File: src/rtl/frame_tx_pkg.sv
// frame_tx_pkg: shared types, default widths and small helpers for the frame
// transmitter. The inter-frame gap feature is enabled with FRAME_TX_IFG_EN.
package frame_tx_pkg;

  localparam int LEN_W_DEF = 8;
  localparam int SEQ_W_DEF = 4;
  localparam int IFG_DEF   = 2;

  typedef enum logic [1:0] {
    IDLE  = 2'd0,
    BURST = 2'd1,
    GAP   = 2'd2
  } state_e;

  // The IDLE->BURST handoff already contributes one idle cycle, so a GAP
  // state is only needed when more than one idle cycle is required.
  function automatic bit gap_state_used(input int ifg);
    return ifg > 1;
  endfunction

  // Width of the gap down-counter, which holds IFG-2 at most.
  function automatic int gap_cnt_width(input int ifg);
    return (ifg > 2) ? $clog2(ifg - 1) : 1;
  endfunction

endpackage

File: src/rtl/frame_tx_gap_timer.sv
// frame_tx_gap_timer: inter-frame gap down-counter, present only when
// FRAME_TX_IFG_EN is defined. Loaded on the last beat of a frame; done_o
// marks the final GAP cycle.
module frame_tx_gap_timer
  import frame_tx_pkg::*;
#(
  parameter int IFG = IFG_DEF
) (
  input  logic clk,
  input  logic rst,
  input  logic load_i,
  input  logic en_i,
  output logic done_o
);

  localparam int CNT_W = gap_cnt_width(IFG);
  localparam logic [CNT_W-1:0] LOAD_VAL = CNT_W'(IFG - 2);

  logic [CNT_W-1:0] cnt_q;

  // Count down once per GAP cycle from the value loaded at the last beat.
  always_ff @(posedge clk or posedge rst) begin
    if (rst) begin
      cnt_q <= '0;
    end else if (load_i) begin
      cnt_q <= LOAD_VAL;
    end else if (en_i && cnt_q != '0) begin
      cnt_q <= cnt_q - 1'b1;
    end
  end

  assign done_o = (cnt_q == '0);

endmodule

File: src/rtl/frame_tx.sv
// frame_tx: frame source for the valid/sop/eop interface. Accepts length
// requests over valid/ready and emits one beat per unpaused cycle.
// Optional feature: FRAME_TX_IFG_EN inserts IFG idle cycles between frames.
module frame_tx
  import frame_tx_pkg::*;
#(
  parameter int LEN_W = LEN_W_DEF,
  parameter int SEQ_W = SEQ_W_DEF,
  parameter int IFG   = IFG_DEF
) (
  input  logic             clk,
  input  logic             rst,
  input  logic             req_valid,
  input  logic [LEN_W-1:0] req_len,
  output logic             req_ready,
  input  logic             tx_pause,
  output logic             valid_out,
  output logic             sop_out,
  output logic             eop_out,
  output logic [LEN_W-1:0] data_out,
  output logic [SEQ_W-1:0] seq_out,
  output logic             busy
);

`ifdef FRAME_TX_IFG_EN
  localparam bit IFG_ON = 1'b1;
`else
  localparam bit IFG_ON = 1'b0;
`endif
  // With IFG=0 the gap feature collapses to back-to-back behaviour.
  localparam bit USE_GAP       = IFG_ON && gap_state_used(IFG);
  localparam bit READY_ON_LAST = !IFG_ON || (IFG == 0);

  state_e           state_q, state_d;
  logic [LEN_W-1:0] len_q, beat_cnt_q, data_q;
  logic [SEQ_W-1:0] seq_q, seq_cnt_q;
  logic             valid_q, sop_q, eop_q;
  logic             last_beat, accept;

  assign last_beat = (state_q == BURST) && !tx_pause && (beat_cnt_q == len_q);
  assign accept    = req_valid && req_ready;

`ifdef FRAME_TX_IFG_EN
  logic gap_done;

  frame_tx_gap_timer #(.IFG(IFG)) u_gap_timer (
    .clk    (clk),
    .rst    (rst),
    .load_i (last_beat && USE_GAP),
    .en_i   (state_q == GAP),
    .done_o (gap_done)
  );
`endif

  // State register.
  // NOTE: clocked state uses non-blocking (<=) so every flop samples pre-edge values.
  always_ff @(posedge clk or posedge rst) begin
    if (rst) state_q <= IDLE;
    else     state_q <= state_d;
  end

  // Next-state logic.
  // NOTE: default assignment first so no path leaves state_d unassigned (no latch).
  always_comb begin
    state_d = state_q;
    unique case (state_q)
      IDLE:    if (accept) state_d = BURST;
      BURST:   if (last_beat && !accept) state_d = USE_GAP ? GAP : IDLE;
`ifdef FRAME_TX_IFG_EN
      GAP:     if (gap_done) state_d = IDLE;
`else
      GAP:     state_d = IDLE;
`endif
      default: state_d = IDLE;
    endcase
  end

  // Handshake and status outputs; req_ready is held low during reset.
  always_comb begin
    req_ready = 1'b0;
    if (!rst) begin
      if (state_q == IDLE)                 req_ready = 1'b1;
      else if (last_beat && READY_ON_LAST) req_ready = 1'b1;
    end
    busy = (state_q != IDLE);
  end

  // Beat datapath: registered beat outputs, beat counter and sequence numbering.
  always_ff @(posedge clk or posedge rst) begin
    if (rst) begin
      len_q      <= '0;
      beat_cnt_q <= '0;
      data_q     <= '0;
      seq_q      <= '0;
      seq_cnt_q  <= '0;
      valid_q    <= 1'b0;
      sop_q      <= 1'b0;
      eop_q      <= 1'b0;
    end else begin
      valid_q <= 1'b0;
      sop_q   <= 1'b0;
      eop_q   <= 1'b0;
      if (state_q == IDLE && accept) begin
        len_q      <= req_len;
        beat_cnt_q <= '0;
      end else if (state_q == BURST && !tx_pause) begin
        valid_q <= 1'b1;
        sop_q   <= (beat_cnt_q == '0);
        eop_q   <= last_beat;
        data_q  <= beat_cnt_q;
        if (beat_cnt_q == '0) seq_q <= seq_cnt_q;
        if (last_beat) begin
          seq_cnt_q  <= seq_cnt_q + 1'b1;
          beat_cnt_q <= '0;
          if (accept) len_q <= req_len;
        end else begin
          beat_cnt_q <= beat_cnt_q + 1'b1;
        end
      end
    end
  end

  assign valid_out = valid_q;
  assign sop_out   = sop_q;
  assign eop_out   = eop_q;
  assign data_out  = data_q;
  assign seq_out   = seq_q;

endmodule
File: config.mk
export PLATFORM = asap7
export DESIGN_NAME = frame_tx
export DESIGN_NICKNAME = d
export VERILOG_FILES = /design/src/rtl/frame_tx_pkg.sv /design/src/rtl/frame_tx_gap_timer.sv /design/src/rtl/frame_tx.sv
export SDC_FILE = /design/constraint.sdc
export NUM_CORES = 1
export LEC_CHECK = 0
export BUFFER_PORTS_ARGS = -buffer_cell BUFx2_ASAP7_75t_R
export CORE_MARGIN = 1
export CORE_UTILIZATION = 60
export CORNER = TC
export DETAILED_ROUTE_END_ITERATION = 10
export PLACE_DENSITY = 0.83
export SYNTH_ARGS = -nofsm -noshare
export SYNTH_HDL_FRONTEND = slang
export SYNTH_SLANG_ARGS = --single-unit
export TNS_END_PERCENT = 20
File: constraint.sdc
# times in ps, capacitances in fF
create_clock -name clk -period 1130 [get_ports clk]
set_input_delay 339 -clock clk [delete_from_list [all_inputs] [get_ports clk]]
set_output_delay 339 -clock clk [all_outputs]
set_load 0.5 [all_outputs]
Word level (Yosys, flattened, before mapping)
Index checks and enable logic that the tools add are counted.
{"block": "totals", "in_bits": 12, "reg_bits": 37, "elab_cells": 53}
{"block": "op_classes", "reduce_logical": 18, "bitwise": 1, "eq_ne": 4, "n_addsub": 2, "n_mux": 19}
{"operator": "2-to-1 mux 8 bit", "n": 7}
{"operator": "2-to-1 mux 1 bit", "n": 9}
{"operator": "AND reduction 3 bit", "n": 3}
{"operator": "adder 8 x 1 -> 8 bit (second input constant)", "n": 1}
{"operator": "== test 8 bit", "n": 1}
{"operator": "zero test 8 bit", "n": 1}
{"operator": "nonzero test 2 bit", "n": 4}
{"operator": "logical AND 1 bit", "n": 5}
{"operator": "adder 4 x 1 -> 4 bit (second input constant)", "n": 1}
{"operator": "2-to-1 mux 2 bit", "n": 2}
{"operator": "one-hot mux 2 bit (2 select lines)", "n": 1}
{"operator": "AND reduction 2 bit", "n": 2}
{"operator": "== test 2 x 1 -> 1 bit (second input constant)", "n": 1}
{"operator": "zero test 1 bit", "n": 2}
{"operator": "zero test 2 bit", "n": 1}
{"operator": "!= test 2 x 1 -> 1 bit (second input constant)", "n": 1}
{"operator": "!= test 2 bit (second input constant)", "n": 1}
{"operator": "inverter 1 bit", "n": 1}

Logic depth before layout (Yosys ltp)
Gate-level depths: netlist (run 1).
{"block": "depth", "word_depth": 11, "ltp_mapped": 8, "ltp_nobuf": 6}

Worst setup path after synthesis (run 1)
OpenSTA, ideal clock, no wires.
{"block": "synth_path", "path_type": "input -> output", "start": "input tx_pause", "end": "output req_ready", "path_slack_ps": 282.2, "t_arrival_ps": 508.8, "stages": 7, "path_cell_list": "OR2x2 AO21x1 OR5x1 BUFx6f OR2x2 INVx2 OA21x2"}
{"block": "synth_between", "elab_chain_len": 6}
{"item": "from (decl)", "line_no": "frame_tx.sv:16", "text": "input logic tx_pause,"}
{"item": "zero test 1 bit", "line_no": "frame_tx.sv:40", "text": "assign last_beat = (state_q == BURST) && !tx_pause && (beat_cnt_q == len_q);"}
{"item": "logical AND 1 bit (2 in series)", "line_no": "frame_tx.sv:40"}
{"item": "2-to-1 mux 1 bit", "line_no": "frame_tx.sv:83", "text": "else if (last_beat && READY_ON_LAST) req_ready = 1'b1;"}
{"item": "2-to-1 mux 1 bit", "line_no": "frame_tx.sv:82", "text": "if (state_q == IDLE) req_ready = 1'b1;"}
{"item": "2-to-1 mux 1 bit", "line_no": "frame_tx.sv:81", "text": "if (!rst) begin"}
{"item": "to (decl)", "line_no": "frame_tx.sv:15", "text": "output logic req_ready,"}
No other way between the ends.

Worst setup path in the final report (run 1)
Same ends and word-level chain as after synthesis.

==> results of run 1 <==
==> critical path: stages <==
cell and delay [ps]:
BUFx2 15, OR2x2 27, AO21x1 23, OR5x1 54
OR2x2 35, INVx2 13, OA21x2 22, BUFx2 17
==> synthesized netlist by cell type (all sizes together) (2+ instances only) <==
library cell / count
OA21: 16
AOI211: 8
AO221: 14
AND2: 15
BUF: 15
OA211: 4
INV: 38
OR5: 3
AOI21: 2
AO21: 3
OR3: 11
OR2: 2
AND3: 14
NOR2: 15
XNOR2: 2
XOR2: 8
NAND2: 12
DFFASRHQN: 36
==> sequential cells by signal, summed over array words and instances, names as in the netlist <==
signal and count:
seq_out 4, eop_out 1, seq_cnt_q 4, data_out 8, beat_cnt_q 8, valid_out 1
state_q 1, len_q 8, sop_out 1
==> worst min-delay path by stage <==
stage          cells after the start               startpoint                      end
2_1_floorplan                      1  data_out[5]$_DFFE_PP0P_  data_out[5]$_DFFE_PP0P_
3_3_place_gp                       1  data_out[5]$_DFFE_PP0P_  data_out[5]$_DFFE_PP0P_
3_5_place_dp                       1  data_out[5]$_DFFE_PP0P_  data_out[5]$_DFFE_PP0P_
4_1_cts                            1  data_out[5]$_DFFE_PP0P_  data_out[5]$_DFFE_PP0P_
5_1_grt                            1  data_out[5]$_DFFE_PP0P_  data_out[5]$_DFFE_PP0P_
6_report                           1  data_out[5]$_DFFE_PP0P_  data_out[5]$_DFFE_PP0P_
==> power by group <==
part | switching, W | internal [W] | total [W]
clock network | 0.0000118 | 0.00000907 | 0.0000209
logic | 0.0000480 | 0.0000472 | 0.0000952
registers | 0.0000152 | 0.0000557 | 0.0000709
==> cells in the final DEF, fill, tap and decap left out, types with 2 or more instances in the layout <==
cell type	synthesis	final
OR3x1	11	11
XNOR2x2	2	2
XOR2x2	8	8
OA211x2	4	4
OA21x2	16	16
BUFx2	10	34
OR2x2	2	2
AND3x1	14	14
AO21x1	3	3
NAND2x1	12	12
AO221x1	14	14
BUFx3	0	2
AOI21x1	2	2
NOR2x1	15	15
INVx1	37	37
TIEHIx1	1	36
DFFASRHQNx1	36	36
OR5x1	3	3
AND2x2	15	15
AOI211x1	8	8
==> per-stage QoR <==
stage / power, W / hold slack [ps] / std cells / setup WS (ps) / util
3_3_place_gp: 0.000166 / 62.8 / 326 / 249 / 0.700
6_report: 0.000187 / 62.0 / 333 / 244 / 0.713
2_1_floorplan: 0.000160 / 56.1 / 259 / 282 / -
4_1_cts: 0.000187 / 60.9 / 333 / 245 / 0.713
3_5_place_dp: 0.000167 / 62.6 / 326 / 244 / 0.700
5_1_grt: 0.000194 / 62.8 / 333 / 237 / 0.713
==> cell families (layout without fill, tap and decap cells) <==
kind of cell | count (synthesis) | after routing | share of synthesized area
buffers and inverters | 53 | 75 | 0.102
DFF | 36 | 36 | 0.432
xor gates and xnor gates | 10 | 10 | 0.0508
other | 1 | 36 | 0.00139
and+or+nand+nor | 74 | 74 | 0.209
AOI/OAI and AO/OA | 50 | 50 | 0.205
==> per-layer routing <==
| metal | GRT usage | vias up | part of all wire |
|---|---|---|---|
| M1 | - | 828 | - |
| M2 | 0.172 | 1199 | 0.38 |
| M3 | 0.150 | 121 | 0.49 |
| M4 | 0.0279 | 14 | 0.098 |
| M5 | 0.0242 | 0 | 0.024 |
| M6 | 0 | 0 | 0 |
| M7 | 0 | - | 0 |
==> area by class of cell <==
| cell class | count | share of cell area |
|---|---|---|
| multi-input combinational | 134 | 0.408 |
| sequential | 36 | 0.380 |
| timing repair buffer | 30 | 0.0617 |
| inverter | 38 | 0.0467 |
| tie | 36 | 0.0438 |
| tap | 52 | 0.0422 |
| clock buffer | 7 | 0.0179 |
==> results.sh, run 1 <==
export IMPL_syn_inst=224
export IMPL_clkTransAtPathRegs_ps=31
export IMPL_cp_data_arrival_time_ps=547
export IMPL_grt_setup_unrepaired="false"
export IMPL_period_needed_ps=886
export IMPL_drive_above_1_share=0.306
export IMPL_vdd_drop_max_mv=1.33
export IMPL_endpoint="req_ready"
export IMPL_seqCellArea_um2=13.6
export IMPL_yosysTopAreaCell="DFFASRHQNx1"
export IMPL_ys_ff_latch=36
export IMPL_cts_hold_buf=0
export IMPL_fillCellCount=306
export IMPL_finalSetupTns_ps=0
export IMPL_m3RoutedLength_um=251
export IMPL_overflow=0
export IMPL_avgViaCountPerCell=6.49
export IMPL_path_class="in2out"
export IMPL_timing_rr_start="state_q[0]$_DFFE_PP0P_"
export IMPL_drt_first_iter_violations=33
export IMPL_r2r_slack_ps=751
export IMPL_synth_ff_type="DFFASRHQNx1"
export IMPL_timing_worst_slew_pin_value_ps=181
export IMPL_avgRoutedWirePerCell_um=1.53
export IMPL_syn_area_um2=31.6
export IMPL_critPathMaxFanout=6
export IMPL_drt_total_wl_um=508
export IMPL_cts_sinks=36
export IMPL_timing_fmax_ghz=1.13
export IMPL_pin_count=29
export IMPL_r2r_end="seq_out[0]$_DFFE_PP0P_"
export IMPL_start_kind="primary input"
export IMPL_gp_congestion=0.521
export IMPL_slew_violations=0
export IMPL_power_density_nw_per_um2=5200
export IMPL_cp_required_ps=791
export IMPL_status="finished clean"
export IMPL_hold_violations=0
export IMPL_max_slew_margin=0.433
export IMPL_dr_wl_m4_um=50
export IMPL_cts_resized=0
export IMPL_multi_input_area_um2=14.7
export IMPL_place_area_um2=35.3
export IMPL_cts_buffer_depth=2
export IMPL_track_usage=0.0764
export IMPL_drcViolationCount=0
export IMPL_vias=2162
export IMPL_final_area_um2=35.9
export IMPL_grt_pass1_wl_um=853
export IMPL_critPathCaptureType="output pin"
export IMPL_core_area_um2=50.4
export IMPL_initial_core_util=0.626
export IMPL_setup_viol_count_final=0
export IMPL_final_period_utilization=0.784
export IMPL_dieArea_um2=85.6
export IMPL_cts_htree_levels=2
export IMPL_grt_pass1_vias=1943
export IMPL_synth_top_area_frac=0.432
export IMPL_worst_clock_skew_ps=4.93
export IMPL_hpwl_um=359
export IMPL_yosys_cell_types_count=28
export IMPL_final_nets=293
export IMPL_ant_nets=0
export IMPL_leakage_nw=22.6
export IMPL_yosys_top_cells_area="DFFASRHQNx1 43%, AO221x1 6.5%, OA21x2 5.2%, INVx1 5.1%, AOI211x1 4.4%"
export IMPL_yosysWarnings=1
export IMPL_grt_max_degree=40
export IMPL_ys_seq_area_frac=0.432
export IMPL_io_buffers=28
export IMPL_cts_post_setup_buffers_inserted=0
export IMPL_antenna_cells=0
export IMPL_die_h_um=9.25
export IMPL_reg2regPathDepth=5
export IMPL_cts_tree="built"
export IMPL_drv_cap=0
export IMPL_clockRootBuffer="BUFx2"
export IMPL_clk_latency_ps=52
export IMPL_crit_start="tx_pause"
export IMPL_synthArstFlopShare=1.00
export IMPL_die_w_um=9.25
export IMPL_hold_class="reg2reg"
export IMPL_area_delta_synth_final_pct=13.8
export IMPL_synth_avg_cell_area_um2=0.141
export IMPL_first_pass_iters=2
export IMPL_fp_row_count=26
export IMPL_cts_buffers=5
export IMPL_wl_m2_um=193
Note: power is estimated with default switching activity, not from simulation.
==> run 2: changes to the inputs <==
- CORE_UTILIZATION: 60 -> 53
- PLACE_DENSITY: 0.83 -> 0.78
- clock period: 1130 -> 760 ps (I/O delays scaled with it)
==> results.sh, run 2 (same netlist as run 1, synthesis figures left out) <==
export IMPL_grt_setup_unrepaired="false"
export IMPL_first_pass_iters=3
export IMPL_die_w_um=9.72
export IMPL_track_usage=0.0696
export IMPL_clkPwrFrac=0.109
export IMPL_fin_ws_ps=115
export IMPL_grt_pass1_wl_um=860
export IMPL_groute_layer_m4_usage=0.0249
export IMPL_avgViaCountPerCell=6.26
export IMPL_final_period_utilization=0.848
export IMPL_power_frac_comb=0.508
export IMPL_critPathMaxFanout=4
export IMPL_layout_common_cells="37 x INVx1, 36 x DFFASRHQNx1, 36 x TIEHIx1"
export IMPL_setup_viol_count_final=0
export IMPL_slew_violations=0
export IMPL_io_buffers=28
export IMPL_cts_buffers=5
export IMPL_fp_row_count=28
export IMPL_p_int_w=0.000166
export IMPL_vias=2109
export IMPL_grt_max_degree=39
export IMPL_worst_clock_skew_ps=4.12
export IMPL_power_switching_w=0.000111
export IMPL_timing_fmax_ghz=1.55
export IMPL_critPathCaptureType="output pin"
export IMPL_sequentialPowerShare=0.383
export IMPL_initial_core_util=0.545
export IMPL_cts_sinks=36
export IMPL_holdCritStartpoint="data_out[5]$_DFFE_PP0P_"
export IMPL_holdWs_ps=61.3
export IMPL_hpwl_um=370
export IMPL_drv_cap=0
export IMPL_ant_nets=0
export IMPL_power_density_nw_per_um2=7690
export IMPL_finalSetupTns_ps=0
export IMPL_reg2regPathDepth=5
export IMPL_grt_m3_usage=0.141
export IMPL_final_nets=293
export IMPL_r2r_end="seq_out[1]$_DFFE_PP0P_"
export IMPL_clockRootBuffer="BUFx2"
export IMPL_cts_hold_buf=0
export IMPL_cts_post_setup_buffers_inserted=0
export IMPL_hold_class="reg2reg"
export IMPL_vdd_drop_max_mv=2.02
export IMPL_antenna_cells=0
export IMPL_grt_pass1_vias=1976
export IMPL_die_h_um=9.72
export IMPL_period_needed_ps=645
export IMPL_area_delta_synth_final_pct=14.2
export IMPL_timing_worst_slew_pin_value_ps=181
export IMPL_min_to="data_out[5]$_DFFE_PP0P_"
export IMPL_sw_frac_of_total=0.399
export IMPL_globalRoute_busiestLayer="M2"
export IMPL_path_class="in2out"
export IMPL_cp_data_arrival_time_ps=417
export IMPL_dp_slack_ps=115
export IMPL_gp_congestion=0.518
export IMPL_leakage_nw=22.6
export IMPL_cts_resized=0
export IMPL_cts_htree_levels=2
export IMPL_overflow=0
export IMPL_drive_above_1_share=0.306
export IMPL_worstPathCellList="BUFx2 -> OR2x2 -> AO21x1 -> OR5x1 -> OR2x2 -> INVx2 -> OA21x2 -> BUFx2"
export IMPL_core_area_um2=58.0
export IMPL_worstHoldPathCells=1
export IMPL_clkTransAtPathRegs_ps=30
export IMPL_drt_first_iter_violations=39
export IMPL_drt_total_wl_um=515
export IMPL_avgRoutedWirePerCell_um=1.53
export IMPL_grtUsagem2=0.150
export IMPL_cts_buffer_depth=2
export IMPL_cp_required_ps=532
export IMPL_drcViolationCount=0
export IMPL_timing_rr_start="state_q[0]$_DFFE_PP0P_"
export IMPL_start_kind="primary input"
export IMPL_crit_slowest_cell="OR5x1"
export IMPL_r2r_slack_ps=378
export IMPL_hold_violations=0
export IMPL_cpPeakStageDelay_ps=41
export IMPL_status="finished clean"
export IMPL_pin_count=29
export IMPL_dieArea_um2=94.4
export IMPL_max_slew_margin=0.435
export IMPL_mostFrequentLayoutCell="INVx1"
export IMPL_cts_tree="built"
export IMPL_clk_latency_ps=51
-- run 2: cell counts in the layout (fill, tap and decap cells not counted) --
Identical to the previous run, type by type.
-- run 2: routing by layer --
metal,share of wire,wire (um)
M7,0,0
M3,0.50,257
M2,0.37,188
M5,0.031,16
M6,0,0
M4,0.10,53
-- run 2: power groups by stage --
stage	logic, W	registers, W	clock network [W]
floorplan	0.000140	0.0000982	0
global placement	0.000139	0.000107	0
detailed placement	0.000141	0.000108	0
CTS	0.000141	0.000106	0.0000309
global route	0.000149	0.000108	0.0000324
finish	0.000141	0.000106	0.0000303
-- run 2: stage by stage --
step | instances | util | power, W | area [um2]
final | 337 | 0.622 | 0.000277 | 36.0
after global routing | 337 | 0.622 | 0.000289 | 36.0
after CTS | 337 | 0.622 | 0.000278 | 36.0
after detailed placement | 330 | 0.611 | 0.000249 | 35.4
after global placement | 330 | 0.611 | 0.000246 | 35.4
after floorplan | 259 | - | 0.000238 | 33.1
-- run 2: how the worst max path moves through the flow --
| stage | from | to | slack [ps] |
|---|---|---|---|
| final | tx_pause | req_ready | 115 |
| after floorplan | tx_pause | req_ready | 134 |
| after global placement | tx_pause | req_ready | 116 |
| after CTS | tx_pause | req_ready | 115 |
| after global routing | tx_pause | req_ready | 110 |
| after detailed placement | tx_pause | req_ready | 115 |
-- run 2: area by class of cell --
class,count,area [um2]
fillers,335,21.9
multi-input cells,134,14.7
flip-flops and latches,36,13.6
repair buffers,30,2.22
inverters,38,1.68
well taps,56,1.63
tie cells,36,1.57
clock buffers,7,0.642
-- run 2: worst max-delay path, delay by kind of cell --
family | cells | cell delay (ps)
AO/OA/AOI/OAI | 2 | 45
buffers and inverters | 3 | 46
AND/OR/NAND/NOR | 3 | 97
==> run 3: changes to the inputs <==
- clock period: 760 -> 540 ps (I/O delays scaled with it)
==> results.sh, run 3 (same netlist as run 1, synthesis figures left out) <==
export IMPL_status="finished clean"
export IMPL_hold_class="reg2reg"
export IMPL_track_usage=0.0712
export IMPL_drive_above_1_share=0.313
export IMPL_slew_violations=0
export IMPL_clkPwrFrac=0.116
export IMPL_antenna_cells=0
export IMPL_drv_cap=0
export IMPL_grtUsagem2=0.161
export IMPL_utilization=0.628
export IMPL_power_switching_w=0.000158
export IMPL_worst_clock_skew_ps=5.19
export IMPL_critPathMaxFanout=4
export IMPL_setup_viol_count_final=0
export IMPL_cts_htree_levels=2
export IMPL_worstHoldPathCells=1
export IMPL_dpl_cell_count=333
export IMPL_grt_pass1_wl_um=883
export IMPL_dieArea_um2=94.4
export IMPL_final_area_um2=36.4
export IMPL_finalSetupTns_ps=0
export IMPL_r2r_slack_ps=181
export IMPL_groute_layer_m4_usage=0.0232
export IMPL_drt_total_wl_um=532
export IMPL_timing_worst_slew_pin_value_ps=112
export IMPL_first_pass_iters=4
export IMPL_final_nets=296
export IMPL_period_needed_ps=512
export IMPL_drt_first_iter_violations=59
export IMPL_hold_violations=0
export IMPL_cts_resized=0
export IMPL_gp_congestion=0.522
export IMPL_timing_fmax_ghz=1.95
export IMPL_avgViaCountPerCell=6.28
export IMPL_globalRoute_busiestLayer="M2"
export IMPL_cp_required_ps=378
export IMPL_fp_row_count=28
export IMPL_grt_m3_usage=0.139
export IMPL_power_frac_comb=0.517
export IMPL_mostFrequentLayoutCell="INVx1"
export IMPL_grt_max_degree=37
export IMPL_cp_data_arrival_time_ps=350
export IMPL_area_delta_synth_final_pct=15.2
export IMPL_p_int_w=0.000241
export IMPL_min_to="data_out[5]$_DFFE_PP0P_"
export IMPL_avgRoutedWirePerCell_um=1.56
export IMPL_place_area_um2=35.7
export IMPL_die_h_um=9.72
export IMPL_holdWs_ps=58.7
export IMPL_grt_setup_unrepaired="false"
export IMPL_initial_core_util=0.545
export IMPL_cts_tree="built"
export IMPL_overflow=0
export IMPL_sequentialPowerShare=0.367
export IMPL_path_class="in2out"
export IMPL_drcViolationCount=0
export IMPL_cts_sinks=36
export IMPL_final_cells=340
export IMPL_holdCritStartpoint="data_out[5]$_DFFE_PP0P_"
export IMPL_cts_buffer_depth=2
export IMPL_vdd_drop_max_mv=3.29
export IMPL_clkTransAtPathRegs_ps=33
export IMPL_layout_common_cells="37 x INVx1, 36 x DFFASRHQNx1, 36 x TIEHIx1"
export IMPL_hpwl_um=382
export IMPL_grt_pass1_vias=1969
export IMPL_leakage_nw=23.1
export IMPL_r2r_end="seq_cnt_q[3]$_DFFE_PP0P_"
export IMPL_timing_rr_start="beat_cnt_q[0]$_DFFE_PP0P_"
export IMPL_cts_hold_buf=0
export IMPL_die_w_um=9.72
export IMPL_reg2regPathDepth=6
export IMPL_sw_frac_of_total=0.395
export IMPL_power_density_nw_per_um2=11000
export IMPL_critPathCaptureType="output pin"
export IMPL_clockRootBuffer="BUFx2"
export IMPL_vias=2135
export IMPL_io_buffers=28
export IMPL_final_period_utilization=0.948
export IMPL_start_kind="primary input"
export IMPL_max_slew_margin=0.650
export IMPL_ant_nets=0
export IMPL_pin_count=29
export IMPL_core_area_um2=58.0
export IMPL_cts_buffers=5
export IMPL_cts_post_setup_buffers_inserted=0
export IMPL_clk_latency_ps=52
## run 3: changes by cell type in the layout (fill, tap and decap cells not counted), sizes merged
cell	delta
BUF	+3
## run 3: critical path, cell delays in order
cell,delay [ps]
BUFx2,15
OR2x2,27
AO21x1,23
OR5x1,41
OR2x2,30
INVx2,12
OA21x2,21
BUFx2,17
## run 3: worst max-delay path by stage
stage | from | to | slack [ps] | cells past startpoint
floorplan | tx_pause | req_ready | 46 | 7
detailed placement | tx_pause | req_ready | 28 | 8
global route | tx_pause | req_ready | 23 | 8
global placement | tx_pause | req_ready | 30 | 8
CTS | tx_pause | req_ready | 28 | 8
finish | tx_pause | req_ready | 28 | 8
## run 3: metrics by stage
stage | setup slack (ps) | total power, W
floorplan | 46.2 | 0.000335
global placement | 30.1 | 0.000352
detailed placement | 27.6 | 0.000356
CTS | 27.6 | 0.000401
global route | 22.7 | 0.000415
finish | 28.3 | 0.000399
## run 3: power groups by stage
stage,registers [W],clock network (W),logic [W]
after floorplan,0.000138,0,0.000197
after detailed placement,0.000149,0,0.000207
after global placement,0.000148,0,0.000204
after CTS,0.000146,0.0000469,0.000207
after global routing,0.000149,0.0000490,0.000217
final,0.000146,0.0000463,0.000206
## run 3: final cells by class
type / instances / area [um2]
clock buffers: 7 / 0.714
fillers: 331 / 21.6
flip-flops and latches: 36 / 13.6
tie cells: 36 / 1.57
well taps: 56 / 1.63
inverters: 38 / 1.68
repair buffers: 33 / 2.48
multi-input cells: 134 / 14.7
## run 3: metal layers
| layer | part of all wire | wire [um] |
|---|---|---|
| M2 | 0.40 | 215 |
| M3 | 0.50 | 266 |
| M4 | 0.064 | 34 |
| M5 | 0.026 | 14 |
| M6 | 0 | 0 |
| M7 | 0 | 0 |
